`src/rtl/decim_pkg.sv`:
```
// Shared definitions for the decimation controller: FSM state encoding,
// default parameter values and a width helper.
package decim_pkg;

    localparam int DEF_COEFF_WIDTH = 7;
    localparam int DEF_NUM_TAPS    = 5;
    localparam int DEF_RATIO_WIDTH = 8;

    typedef enum logic [1:0] {
        ST_IDLE  = 2'd0,
        ST_PRIME = 2'd1,
        ST_RUN   = 2'd2,
        ST_STOP  = 2'd3
    } state_t;

    // Bits needed to index 'value' entries; never less than 1 so ports stay legal.
    function automatic int clog2(input int value);
        int result;
        result = 0;
        while ((1 << result) < value) result++;
        return (result < 1) ? 1 : result;
    endfunction

endpackage

```
`src/rtl/decim_phase_cnt.sv`:
```
// Decimation phase counter: counts accepted RUN samples modulo the latched
// ratio and issues a registered one-cycle strobe on the last phase.
module decim_phase_cnt
    import decim_pkg::*;
#(
    parameter int RATIO_WIDTH = DEF_RATIO_WIDTH
) (
    input  logic                   i_clk,
    input  logic                   i_rst_n,
    input  logic                   i_clear,
    input  logic                   i_advance,
    input  logic [RATIO_WIDTH-1:0] i_limit,
    output logic                   o_wrap,
    output logic                   o_strobe
);

    logic [RATIO_WIDTH-1:0] r_phase;
    logic                   r_strobe;

    // Combinational look-ahead so the parent can act on the strobe edge itself.
    assign o_wrap   = i_advance && (r_phase == i_limit - RATIO_WIDTH'(1));
    assign o_strobe = r_strobe;

    always_ff @(posedge i_clk) begin
        if (!i_rst_n) begin
            r_phase  <= '0;
            r_strobe <= 1'b0;
        end else if (i_clear) begin
            r_phase  <= '0;
            r_strobe <= 1'b0;
        end else begin
            r_strobe <= o_wrap;
            if (o_wrap)
                r_phase <= '0;
            else if (i_advance)
                r_phase <= r_phase + RATIO_WIDTH'(1);
        end
    end

endmodule

```
`src/rtl/decim_ctrl.sv`:
```
// Decimating FIR controller: sequences tap shifts and output strobes and owns
// the coefficient bank. Define DECIM_CTRL_COEFF_DBUF_EN for a shadow bank with commit.
module decim_ctrl
    import decim_pkg::*;
#(
    parameter int COEFF_WIDTH = DEF_COEFF_WIDTH,
    parameter int NUM_TAPS    = DEF_NUM_TAPS,
    parameter int RATIO_WIDTH = DEF_RATIO_WIDTH
) (
    input  logic                              src_clk,
    input  logic                              rst_n,
    input  logic                              enable,
    input  logic [RATIO_WIDTH-1:0]            ratio,
    input  logic                              in_valid,
    input  logic                              cfg_valid,
    output logic                              cfg_ready,
    input  logic [clog2(NUM_TAPS)-1:0]        cfg_addr,
    input  logic [COEFF_WIDTH:0]              cfg_data,
    input  logic                              cfg_commit,
    output logic [NUM_TAPS*(COEFF_WIDTH+1)-1:0] coeff_flat,
    output logic                              tap_shift_en,
    output logic                              out_strobe,
    output logic                              busy,
    output logic                              overrun
);

    localparam int ADDR_W     = clog2(NUM_TAPS);
    localparam int CW         = COEFF_WIDTH + 1;
    localparam int PRIME_LAST = (NUM_TAPS > 1) ? NUM_TAPS - 2 : 0;

    state_t                 r_state;
    logic [RATIO_WIDTH-1:0] r_lat;
    logic [ADDR_W-1:0]      r_prime_cnt;
    logic                   r_tap_shift_en;
    logic                   r_busy;
    logic                   r_overrun;
    logic                   r_in_valid_d;
    logic                   w_accept;
    logic                   w_wrap;
    logic                   w_cfg_accept;
    logic                   w_addr_ok;
    logic [CW-1:0]          r_coeff [NUM_TAPS];

    // A sample is only taken while still enabled, so STOP never inherits a strobe.
    assign w_accept     = in_valid && enable && (r_state == ST_PRIME || r_state == ST_RUN);
    assign w_cfg_accept = cfg_valid && cfg_ready;
    assign w_addr_ok    = ({1'b0, cfg_addr} < (ADDR_W + 1)'(NUM_TAPS));

    assign tap_shift_en = r_tap_shift_en;
    assign busy         = r_busy;
    assign overrun      = r_overrun;

    decim_phase_cnt #(
        .RATIO_WIDTH (RATIO_WIDTH)
    ) u_phase_cnt (
        .i_clk     (src_clk),
        .i_rst_n   (rst_n),
        .i_clear   (r_state != ST_RUN),
        .i_advance (w_accept && (r_state == ST_RUN)),
        .i_limit   (r_lat),
        .o_wrap    (w_wrap),
        .o_strobe  (out_strobe)
    );

    always_ff @(posedge src_clk) begin
        if (!rst_n) begin
            r_state        <= ST_IDLE;
            r_lat          <= RATIO_WIDTH'(1);
            r_prime_cnt    <= '0;
            r_tap_shift_en <= 1'b0;
            r_busy         <= 1'b0;
            r_overrun      <= 1'b0;
            r_in_valid_d   <= 1'b0;
        end else begin
            r_tap_shift_en <= w_accept;
            r_in_valid_d   <= in_valid;
            if (out_strobe && in_valid && r_in_valid_d)
                r_overrun <= 1'b1;
            case (r_state)
                ST_IDLE: begin
                    if (enable) begin
                        r_state     <= ST_PRIME;
                        r_lat       <= (ratio == '0) ? RATIO_WIDTH'(1) : ratio;
                        r_prime_cnt <= '0;
                        r_busy      <= 1'b1;
                    end
                end
                ST_PRIME: begin
                    if (!enable)
                        r_state <= ST_STOP;
                    else if (in_valid) begin
                        if (r_prime_cnt == ADDR_W'(PRIME_LAST))
                            r_state <= ST_RUN;
                        else
                            r_prime_cnt <= r_prime_cnt + ADDR_W'(1);
                    end
                end
                ST_RUN: begin
                    if (!enable)
                        r_state <= ST_STOP;
                end
                default: begin
                    r_state <= ST_IDLE;
                    r_busy  <= 1'b0;
                end
            endcase
        end
    end

    for (genvar g = 0; g < NUM_TAPS; g++) begin : g_flat
        assign coeff_flat[g*CW +: CW] = r_coeff[g];
    end

`ifdef DECIM_CTRL_COEFF_DBUF_EN
    logic [CW-1:0] r_shadow      [NUM_TAPS];
    logic [CW-1:0] w_shadow_next [NUM_TAPS];
    logic          r_commit_pend;
    logic          w_do_commit;

    assign cfg_ready   = 1'b1;
    // Commit lands on the edge that raises out_strobe, or at once when idle.
    assign w_do_commit = (r_commit_pend || cfg_commit) && (r_state == ST_IDLE || w_wrap);

    // NOTE: always_comb uses blocking '=' with a full default first, so no latch is inferred.
    always_comb begin
        w_shadow_next = r_shadow;
        if (w_cfg_accept && w_addr_ok)
            w_shadow_next[cfg_addr] = cfg_data;
    end

    always_ff @(posedge src_clk) begin
        if (!rst_n) begin
            // NOTE: the coefficient banks are small register arrays, so they are reset explicitly.
            for (int i = 0; i < NUM_TAPS; i++) begin
                r_shadow[i] <= '0;
                r_coeff[i]  <= '0;
            end
            r_commit_pend <= 1'b0;
        end else begin
            r_shadow <= w_shadow_next;
            if (w_do_commit)
                r_coeff <= w_shadow_next;
            r_commit_pend <= !w_do_commit && (r_commit_pend || cfg_commit);
        end
    end
`else
    logic w_unused_cfg;

    assign cfg_ready    = ~r_busy;
    assign w_unused_cfg = cfg_commit ^ w_wrap;

    always_ff @(posedge src_clk) begin
        if (!rst_n) begin
            // NOTE: the coefficient bank is a small register array, so it is reset explicitly.
            for (int i = 0; i < NUM_TAPS; i++)
                r_coeff[i] <= '0;
        end else if (w_cfg_accept && w_addr_ok) begin
            r_coeff[cfg_addr] <= cfg_data;
        end
    end
`endif

endmodule

```
`config.mk`:
```
export PLATFORM = asap7
export DESIGN_NAME = decim_ctrl
export DESIGN_NICKNAME = d
export VERILOG_FILES = /design/src/rtl/decim_pkg.sv /design/src/rtl/decim_phase_cnt.sv /design/src/rtl/decim_ctrl.sv
export SDC_FILE = /design/constraint.sdc
export NUM_CORES = 1
export LEC_CHECK = 0
export BUFFER_PORTS_ARGS = -buffer_cell BUFx2_ASAP7_75t_R
export CORE_ASPECT_RATIO = 1.1
export CORE_MARGIN = 1.5
export CORE_UTILIZATION = 52
export CORNER = BC
export CTS_BUF_LIST = BUFx4_ASAP7_75t_R BUFx8_ASAP7_75t_R
export DETAILED_ROUTE_END_ITERATION = 7
export PLACE_DENSITY = 0.77
export SLEW_MARGIN = 20
export SYNTH_ARGS = -nofsm -noshare
export SYNTH_HDL_FRONTEND = slang
export SYNTH_SLANG_ARGS = --single-unit
export TNS_END_PERCENT = 50
```
`constraint.sdc`:
```
# times in ps, capacitances in fF
create_clock -name src_clk -period 241 [get_ports src_clk]
set_input_delay 24.1 -clock src_clk [delete_from_list [all_inputs] [get_ports src_clk]]
set_output_delay 24.1 -clock src_clk [all_outputs]
set_load 3 [all_outputs]
```
==> impl_metrics.env, run 1 <==
export IMPL_status="finished clean"
export IMPL_clk_pin_slew_ps=18
export IMPL_p_leak_nw=34.4
export IMPL_setup_viol_count_final=0
export IMPL_reg2reg_to="u_phase_cnt.o_strobe$_SDFF_PP0_"
export IMPL_grt_start_max_net_pins=60
export IMPL_finalClockSkew_ps=2.42
export IMPL_seq_area_frac_synth=0.436
export IMPL_antenna_cells=0
export IMPL_dpl_cell_count=466
export IMPL_place_ws_ps=31.8
export IMPL_drv_slew=0
export IMPL_cts_root_buf="BUFx4"
export IMPL_cts_made_buffers=9
export IMPL_cp_end_kind="register"
export IMPL_cp_arrival_ps=246
export IMPL_grt_pass1_wl_mm=1.45
export IMPL_fp_dieW_um=11.8
export IMPL_place_congestion=0.555
export IMPL_switching_share=0.282
export IMPL_ys_warn_count=1
export IMPL_ioPinCount=70
export IMPL_rows=35
export IMPL_synth_nets=359
export IMPL_grt_use_total=0.0746
export IMPL_timing_rr_start="r_lat[0]$_SDFFE_PN1P_"
export IMPL_yosysUniqueCellTypes=30
export IMPL_clock_sinks=66
export IMPL_dieArea_um2=149
export IMPL_tightest_slew_ps=118
export IMPL_nets=448
export IMPL_vdd_drop_max_uv=3980
export IMPL_path_class="register to register"
export IMPL_hold_end="r_coeff[3][1]$_SDFFCE_PN0P_"
export IMPL_clock_fmax_mhz=4810
export IMPL_numPortBuffers=68
export IMPL_path_max_fanout=8
export IMPL_hpwl_um=657
export IMPL_htreeDepth=3
export IMPL_regToRegSetupSlack_ps=33
export IMPL_post_cts_resized=0
export IMPL_synth_cell_area_um2=44.1
export IMPL_grt_use_m2=0.162
export IMPL_via_per_inst=6.44
export IMPL_wirelength_um=900
export IMPL_grt_setup_unrepaired="false"
export IMPL_period_minus_slack_ps=208
export IMPL_finalSetupTns_ps=0
export IMPL_worst_setup_path_start_kind="register"
export IMPL_r2r_cells=6
export IMPL_power_share_clock=0.331
export IMPL_syn_inst=334
export IMPL_switching_power_mw=0.237
export IMPL_clock_latency_ps=46
export IMPL_maxCapViolCount=0
export IMPL_dr_pass1_iters=4
export IMPL_avgSynthCellArea_um2=0.132
export IMPL_drive_above_1_share=0.364
export IMPL_gr_total_overflow=0
export IMPL_dieHeight_um=12.7
export IMPL_max_slew_margin_rel=0.631
export IMPL_vias=3208
export IMPL_power_frac_seq=0.526
export IMPL_worst_slack_ps=33.3
export IMPL_combPwrFrac=0.143
export IMPL_p_int_mw=0.604
export IMPL_critical_path_required_ps=279
export IMPL_final_hold_viol_count=0
export IMPL_min_period_over_period=0.862
export IMPL_initial_core_util=0.534
export IMPL_grt_util_m3=0.143
export IMPL_yosys_register_bits=66
export IMPL_drt_iter0_drc=84
export IMPL_hold_start="cfg_data[1]"
export IMPL_ant_nets=0
export IMPL_grt_pass1_vias=3043
export IMPL_busiest_layer="M2"
export IMPL_cts_tree="done"
export IMPL_hold_depth=3
export IMPL_clockBufferDepth=2
export IMPL_hold_class="input pin to register"
export IMPL_layout_cells_non_filler=498
export IMPL_coreArea_um2=82.7
export IMPL_use_m4=0.0349
export IMPL_power_density_nw_per_um2=15800
export IMPL_syn_to_final_growth_pct=20.6
export IMPL_wire_per_inst_um=1.81
export IMPL_final_core_util=0.643
export IMPL_drc=0
cells by family after synthesis:
logic type,Yosys count,share of synthesized area
and+or+nand+nor,113,0.272
buffers and inverters,71,0.0846
AOI/OAI and AO/OA,66,0.141
DFF,66,0.436
xor gates and xnor gates,18,0.0658
flip-flops by register name (all words and copies together) (netlist names):
signal,count
tap_shift_en,1
r_coeff,40
u_phase_cnt.o_strobe,1
r_prime_cnt,3
busy,1
u_phase_cnt.r_phase,8
r_lat,8
overrun,1
r_state,2
r_in_valid_d,1
cells in the mapped netlist:
cell      count  area (µm²)
OR5x1         1       0.117
OR3x1        11       0.962
BUFx6f        1       0.146
NOR2x1        2       0.175
AND4x2        1       0.117
BUFx12f       1       0.262
BUFx3         1      0.0875
NAND2x1      16        1.40
OA211x2      11        1.28
OA21x2        4       0.408
INVx1        59        2.58
NAND3x1       1       0.160
BUFx2         9       0.656
XOR2x2        6       0.962
AND3x1       50        4.37
AND5x1        2       0.233
DFFHQNx1     66        19.2
OR4x1         4       0.408
XNOR2x2      11        1.76
AND2x4        1       0.146
AND3x4        1       0.204
AO21x1       48        4.20
AND5x2        2       0.583
NOR2x2        1       0.146
NOR3x1        5       0.802
AND4x1        3       0.306
NOR3x2        4        1.17
AND2x2        8       0.700
OAI21x1       3       0.350
XNOR2x1       1       0.175
routing by layer:
layer  up-vias  wire, µm
M6           0         0
M5           0        38
M7           -         0
M1        1286         -
M2        1674       330
M4          41       101
M3         207       430
through the flow:
stage               area [µm²]  hold slack [ps]  total power [mW]
floorplan                 44.1             27.1             0.544
global placement          50.5             46.2             0.571
detailed placement        50.5             46.5             0.572
CTS                       53.2             7.60             0.843
global route              53.2             6.78             0.861
finish                    53.2             8.55             0.841
worst max-delay path: stages, from the launching register on:
cell and delay (ps):
DFFHQNx1 59, AND5x2 35, AND3x4 22, XNOR2x1 16, AND5x2 27, BUFx3 22, AND2x4 17
cell usage in the layout, fill, tap and decap left out, types with 2 or more instances in the layout:
cell type	instances
XNOR2x2	11
OA21x2	4
DFFHQNx1	66
NOR3x2	4
OR3x1	11
NOR3x1	5
NOR2x1	2
NAND2x1	16
INVx5	2
AND2x2	8
BUFx2	84
INVx3	3
AND4x1	3
AO21x1	48
OR4x1	4
AND3x1	50
BUFx3	6
BUFx4	10
AND5x1	2
XOR2x2	6
OAI21x1	3
AND5x2	2
OA211x2	11
INVx1	59
power groups by stage:
stage,clock [mW],combinational (mW),sequential [mW]
final,0.278,0.120,0.443
after global routing,0.293,0.125,0.443
after CTS,0.280,0.120,0.443
after detailed placement,0,0.114,0.458
after global placement,0,0.113,0.458
after floorplan,0,0.0883,0.455
area by class of cell:
| cell class | instances | area [µm²] |
|---|---|---|
| tap | 70 | 2.04 |
| fill | 438 | 29.5 |
| clock buffer | 10 | 1.02 |
| inverter | 59 | 2.58 |
| timing repair buffer | 90 | 6.65 |
| multi-input combinational | 197 | 21.1 |
| sequential | 66 | 19.2 |
| clock inverter | 6 | 0.510 |
worst max path at each step:
stage / from / end / slack, ps / cells past startpoint
finish: r_lat[0]$_SDFFE_PN1P_ / u_phase_cnt.o_strobe$_SDFF_PP0_ / 33 / 6
global route: r_lat[0]$_SDFFE_PN1P_ / u_phase_cnt.r_phase[5]$_SDFFE_PP0P_ / 27 / 6
CTS: r_lat[0]$_SDFFE_PN1P_ / u_phase_cnt.o_strobe$_SDFF_PP0_ / 35 / 6
detailed placement: r_lat[0]$_SDFFE_PN1P_ / u_phase_cnt.o_strobe$_SDFF_PP0_ / 32 / 6
global placement: r_lat[0]$_SDFFE_PN1P_ / u_phase_cnt.o_strobe$_SDFF_PP0_ / 32 / 6
floorplan: r_lat[3]$_SDFFE_PN0P_ / u_phase_cnt.o_strobe$_SDFF_PP0_ / 43 / 6
repair_timing:
action,CTS,global route
endpoints found under the hold margin,48,0
hold buffers,16,0
setup buffers,0,0
Power figures use the tool's default switching activity.
==> run 2: changes to the inputs <==
--- a/config.mk
+++ b/config.mk
@@ -7,7 +7,6 @@
 export LEC_CHECK = 0
 export BUFFER_PORTS_ARGS = -buffer_cell BUFx2_ASAP7_75t_R
 export CORE_ASPECT_RATIO = 1.1
-export CORE_MARGIN = 1.5
 export CORE_UTILIZATION = 52
 export CORNER = BC
 export CTS_BUF_LIST = BUFx4_ASAP7_75t_R BUFx8_ASAP7_75t_R
==> constraint.sdc (replaced) <==
# times in ps, capacitances in fF
create_clock -name src_clk -period 241 [get_ports src_clk]
set_input_delay 48.2 -clock src_clk [delete_from_list [all_inputs] [get_ports src_clk]]
set_output_delay 48.2 -clock src_clk [all_outputs]
set_load 3 [all_outputs]
==> run 2 against run 1 <==
Effect of this change: maximum frequency is 3.5% lower; sequential power is essentially flat; via count down 4.3%; hold slack improved by 12 ps; flip-flop and latch count unchanged; routed wire length is 9.7% lower; sequential share of layout area increased by 0.87 points; register-to-register slack got worse by 8 ps; combinational power decreased by 4%; design area fell by 2.4%; core utilization is 1.5 points lower.
==> impl_metrics.env, run 2 (same netlist as run 1, synthesis figures left out) <==
export IMPL_drc=0
export IMPL_cts_tree="done"
export IMPL_drv_slew=0
export IMPL_maxCapViolCount=0
export IMPL_top_register="r_coeff"
export IMPL_placed_area_um2=50.4
export IMPL_largest_registers="r_coeff x40, r_lat x8, u_phase_cnt.r_phase x8"
export IMPL_grt_util_m3=0.158
export IMPL_cts_hold_buf=0
export IMPL_rows=35
export IMPL_min_period_over_period=0.893
export IMPL_clock_fmax_mhz=4650
export IMPL_grt_pass1_vias=2930
export IMPL_fp_dieW_um=10.8
export IMPL_numPortBuffers=68
export IMPL_drt_iter0_drc=67
export IMPL_hpwl_um=596
export IMPL_drive_above_1_share=0.338
export IMPL_grt_use_total=0.0831
export IMPL_cpPeakStageDelay_ps=55
export IMPL_final_cell_mix="BUFx2 (68), DFFHQNx1 (66), INVx1 (59), AND3x1 (50), AO21x1 (48)"
export IMPL_stdcell_area_um2=51.9
export IMPL_multi_input_area_um2=21.1
export IMPL_final_common_cell="BUFx2"
export IMPL_grt_pass1_wl_mm=1.33
export IMPL_worst_slack_ps=25.8
export IMPL_wirelength_um=813
export IMPL_dr_pass1_iters=5
export IMPL_post_cts_resized=0
export IMPL_initial_core_util=0.534
export IMPL_grt_setup_unrepaired="false"
export IMPL_tightest_slew_ps=108
export IMPL_slowest_stage="AND5x2"
export IMPL_use_m4=0.0447
export IMPL_cts_setup_buffers=0
export IMPL_nets=431
export IMPL_crit_path_cell_trace="XOR2x2 -> AND5x1 -> OR3x1 -> AND5x2 -> AND2x4"
export IMPL_via_per_inst=6.38
export IMPL_ioPinCount=70
export IMPL_gr_total_overflow=0
export IMPL_clock_sinks=66
export IMPL_cts_root_buf="BUFx4"
export IMPL_p_leak_nw=33.6
export IMPL_dieArea_um2=126
export IMPL_fillCellCount=430
export IMPL_power_density_nw_per_um2=16100
export IMPL_busiest_layer="M2"
export IMPL_total_power_mw=0.836
export IMPL_seqCellArea_um2=19.2
export IMPL_vias=3070
export IMPL_wire_per_inst_um=1.69
export IMPL_period_minus_slack_ps=215
export IMPL_syn_to_final_growth_pct=17.7
export IMPL_status="finished clean"
export IMPL_max_slew_margin_rel=0.662
export IMPL_setup_viol_count_final=0
export IMPL_place_congestion=0.546
export IMPL_finalSetupTns_ps=0
export IMPL_clk_pin_slew_ps=19
export IMPL_clockBufferDepth=2
export IMPL_path_class="register to register"
export IMPL_worst_setup_path_start_kind="register"
export IMPL_vdd_drop_max_uv=4400
export IMPL_cp_end_kind="register"
export IMPL_grt_use_m2=0.178
export IMPL_largest_register_ffs=40
export IMPL_hold_class="input pin to register"
export IMPL_cp_arrival_ps=254
export IMPL_ant_nets=0
export IMPL_coreArea_um2=82.7
export IMPL_finalClockSkew_ps=2.32
export IMPL_critical_path_required_ps=280
export IMPL_htreeDepth=3
export IMPL_dieHeight_um=11.7
export IMPL_clock_latency_ps=46
export IMPL_path_max_fanout=9
export IMPL_place_ws_ps=20.1
export IMPL_grt_start_max_net_pins=59
export IMPL_antenna_cells=0
export IMPL_cts_made_buffers=9
export IMPL_final_hold_viol_count=0
## run 2: cell types whose count changed in the layout (fill, tap and decap cells not counted)
cell / delta
INVx5: -1
INVx4: -1
BUFx2: -16
INVx3: +1
BUFx3: -1
INVx6: +1
## run 2: worst paths after layout
| path | to | slack (ps) | cells after the start | from |
|---|---|---|---|---|
| hold / removal | r_coeff[1][7]$_SDFFCE_PN0P_ | 20 | 2 | cfg_data[7] |
| setup reg to reg | u_phase_cnt.o_strobe$_SDFF_PP0_ | 26 | 5 | r_lat[3]$_SDFFE_PN0P_ |
| hold reg to reg | overrun$_SDFFE_PN0P_ | 47 | 2 | overrun$_SDFFE_PN0P_ |
| setup / recovery | u_phase_cnt.o_strobe$_SDFF_PP0_ | 26 | 5 | r_lat[3]$_SDFFE_PN0P_ |
## run 2: critical path, delay by kind of cell (launching register included)
kind	cells	cell delay, ps
DFF	1	54
and+or+nand+nor	4	122
xor gates and xnor gates	1	30
## run 2: report_power, final
part           leakage (nW)  internal (mW)  switching [mW]
registers              10.8          0.430          0.0122
logic                  21.6         0.0556          0.0590
clock network          1.14          0.115           0.165
total                  33.6          0.600           0.236
## run 2: cell type report
type / instances / area share
Multi-Input combinational cell: 197 / 0.407
Sequential cell: 66 / 0.371
Timing Repair Buffer: 73 / 0.104
Inverter: 59 / 0.0497
Tap cell: 70 / 0.0393
Clock buffer: 10 / 0.0197
Clock inverter: 6 / 0.00983
## run 2: per-layer routing
layer  wire (µm)  up-vias
M1             -     1253
M2           299     1589
M3           377      192
M4           103       36
M5            33        0
M6             0        0
M7             0        -
## run 2: metrics by stage
stage | hold slack, ps | util | instances
6_report | 20.1 | 0.628 | 481
2_1_floorplan | 50.5 | - | 334
4_1_cts | 19.9 | 0.628 | 481
3_5_place_dp | 46.4 | 0.610 | 465
3_3_place_gp | 46.2 | 0.610 | 465
5_1_grt | 18.3 | 0.628 | 481
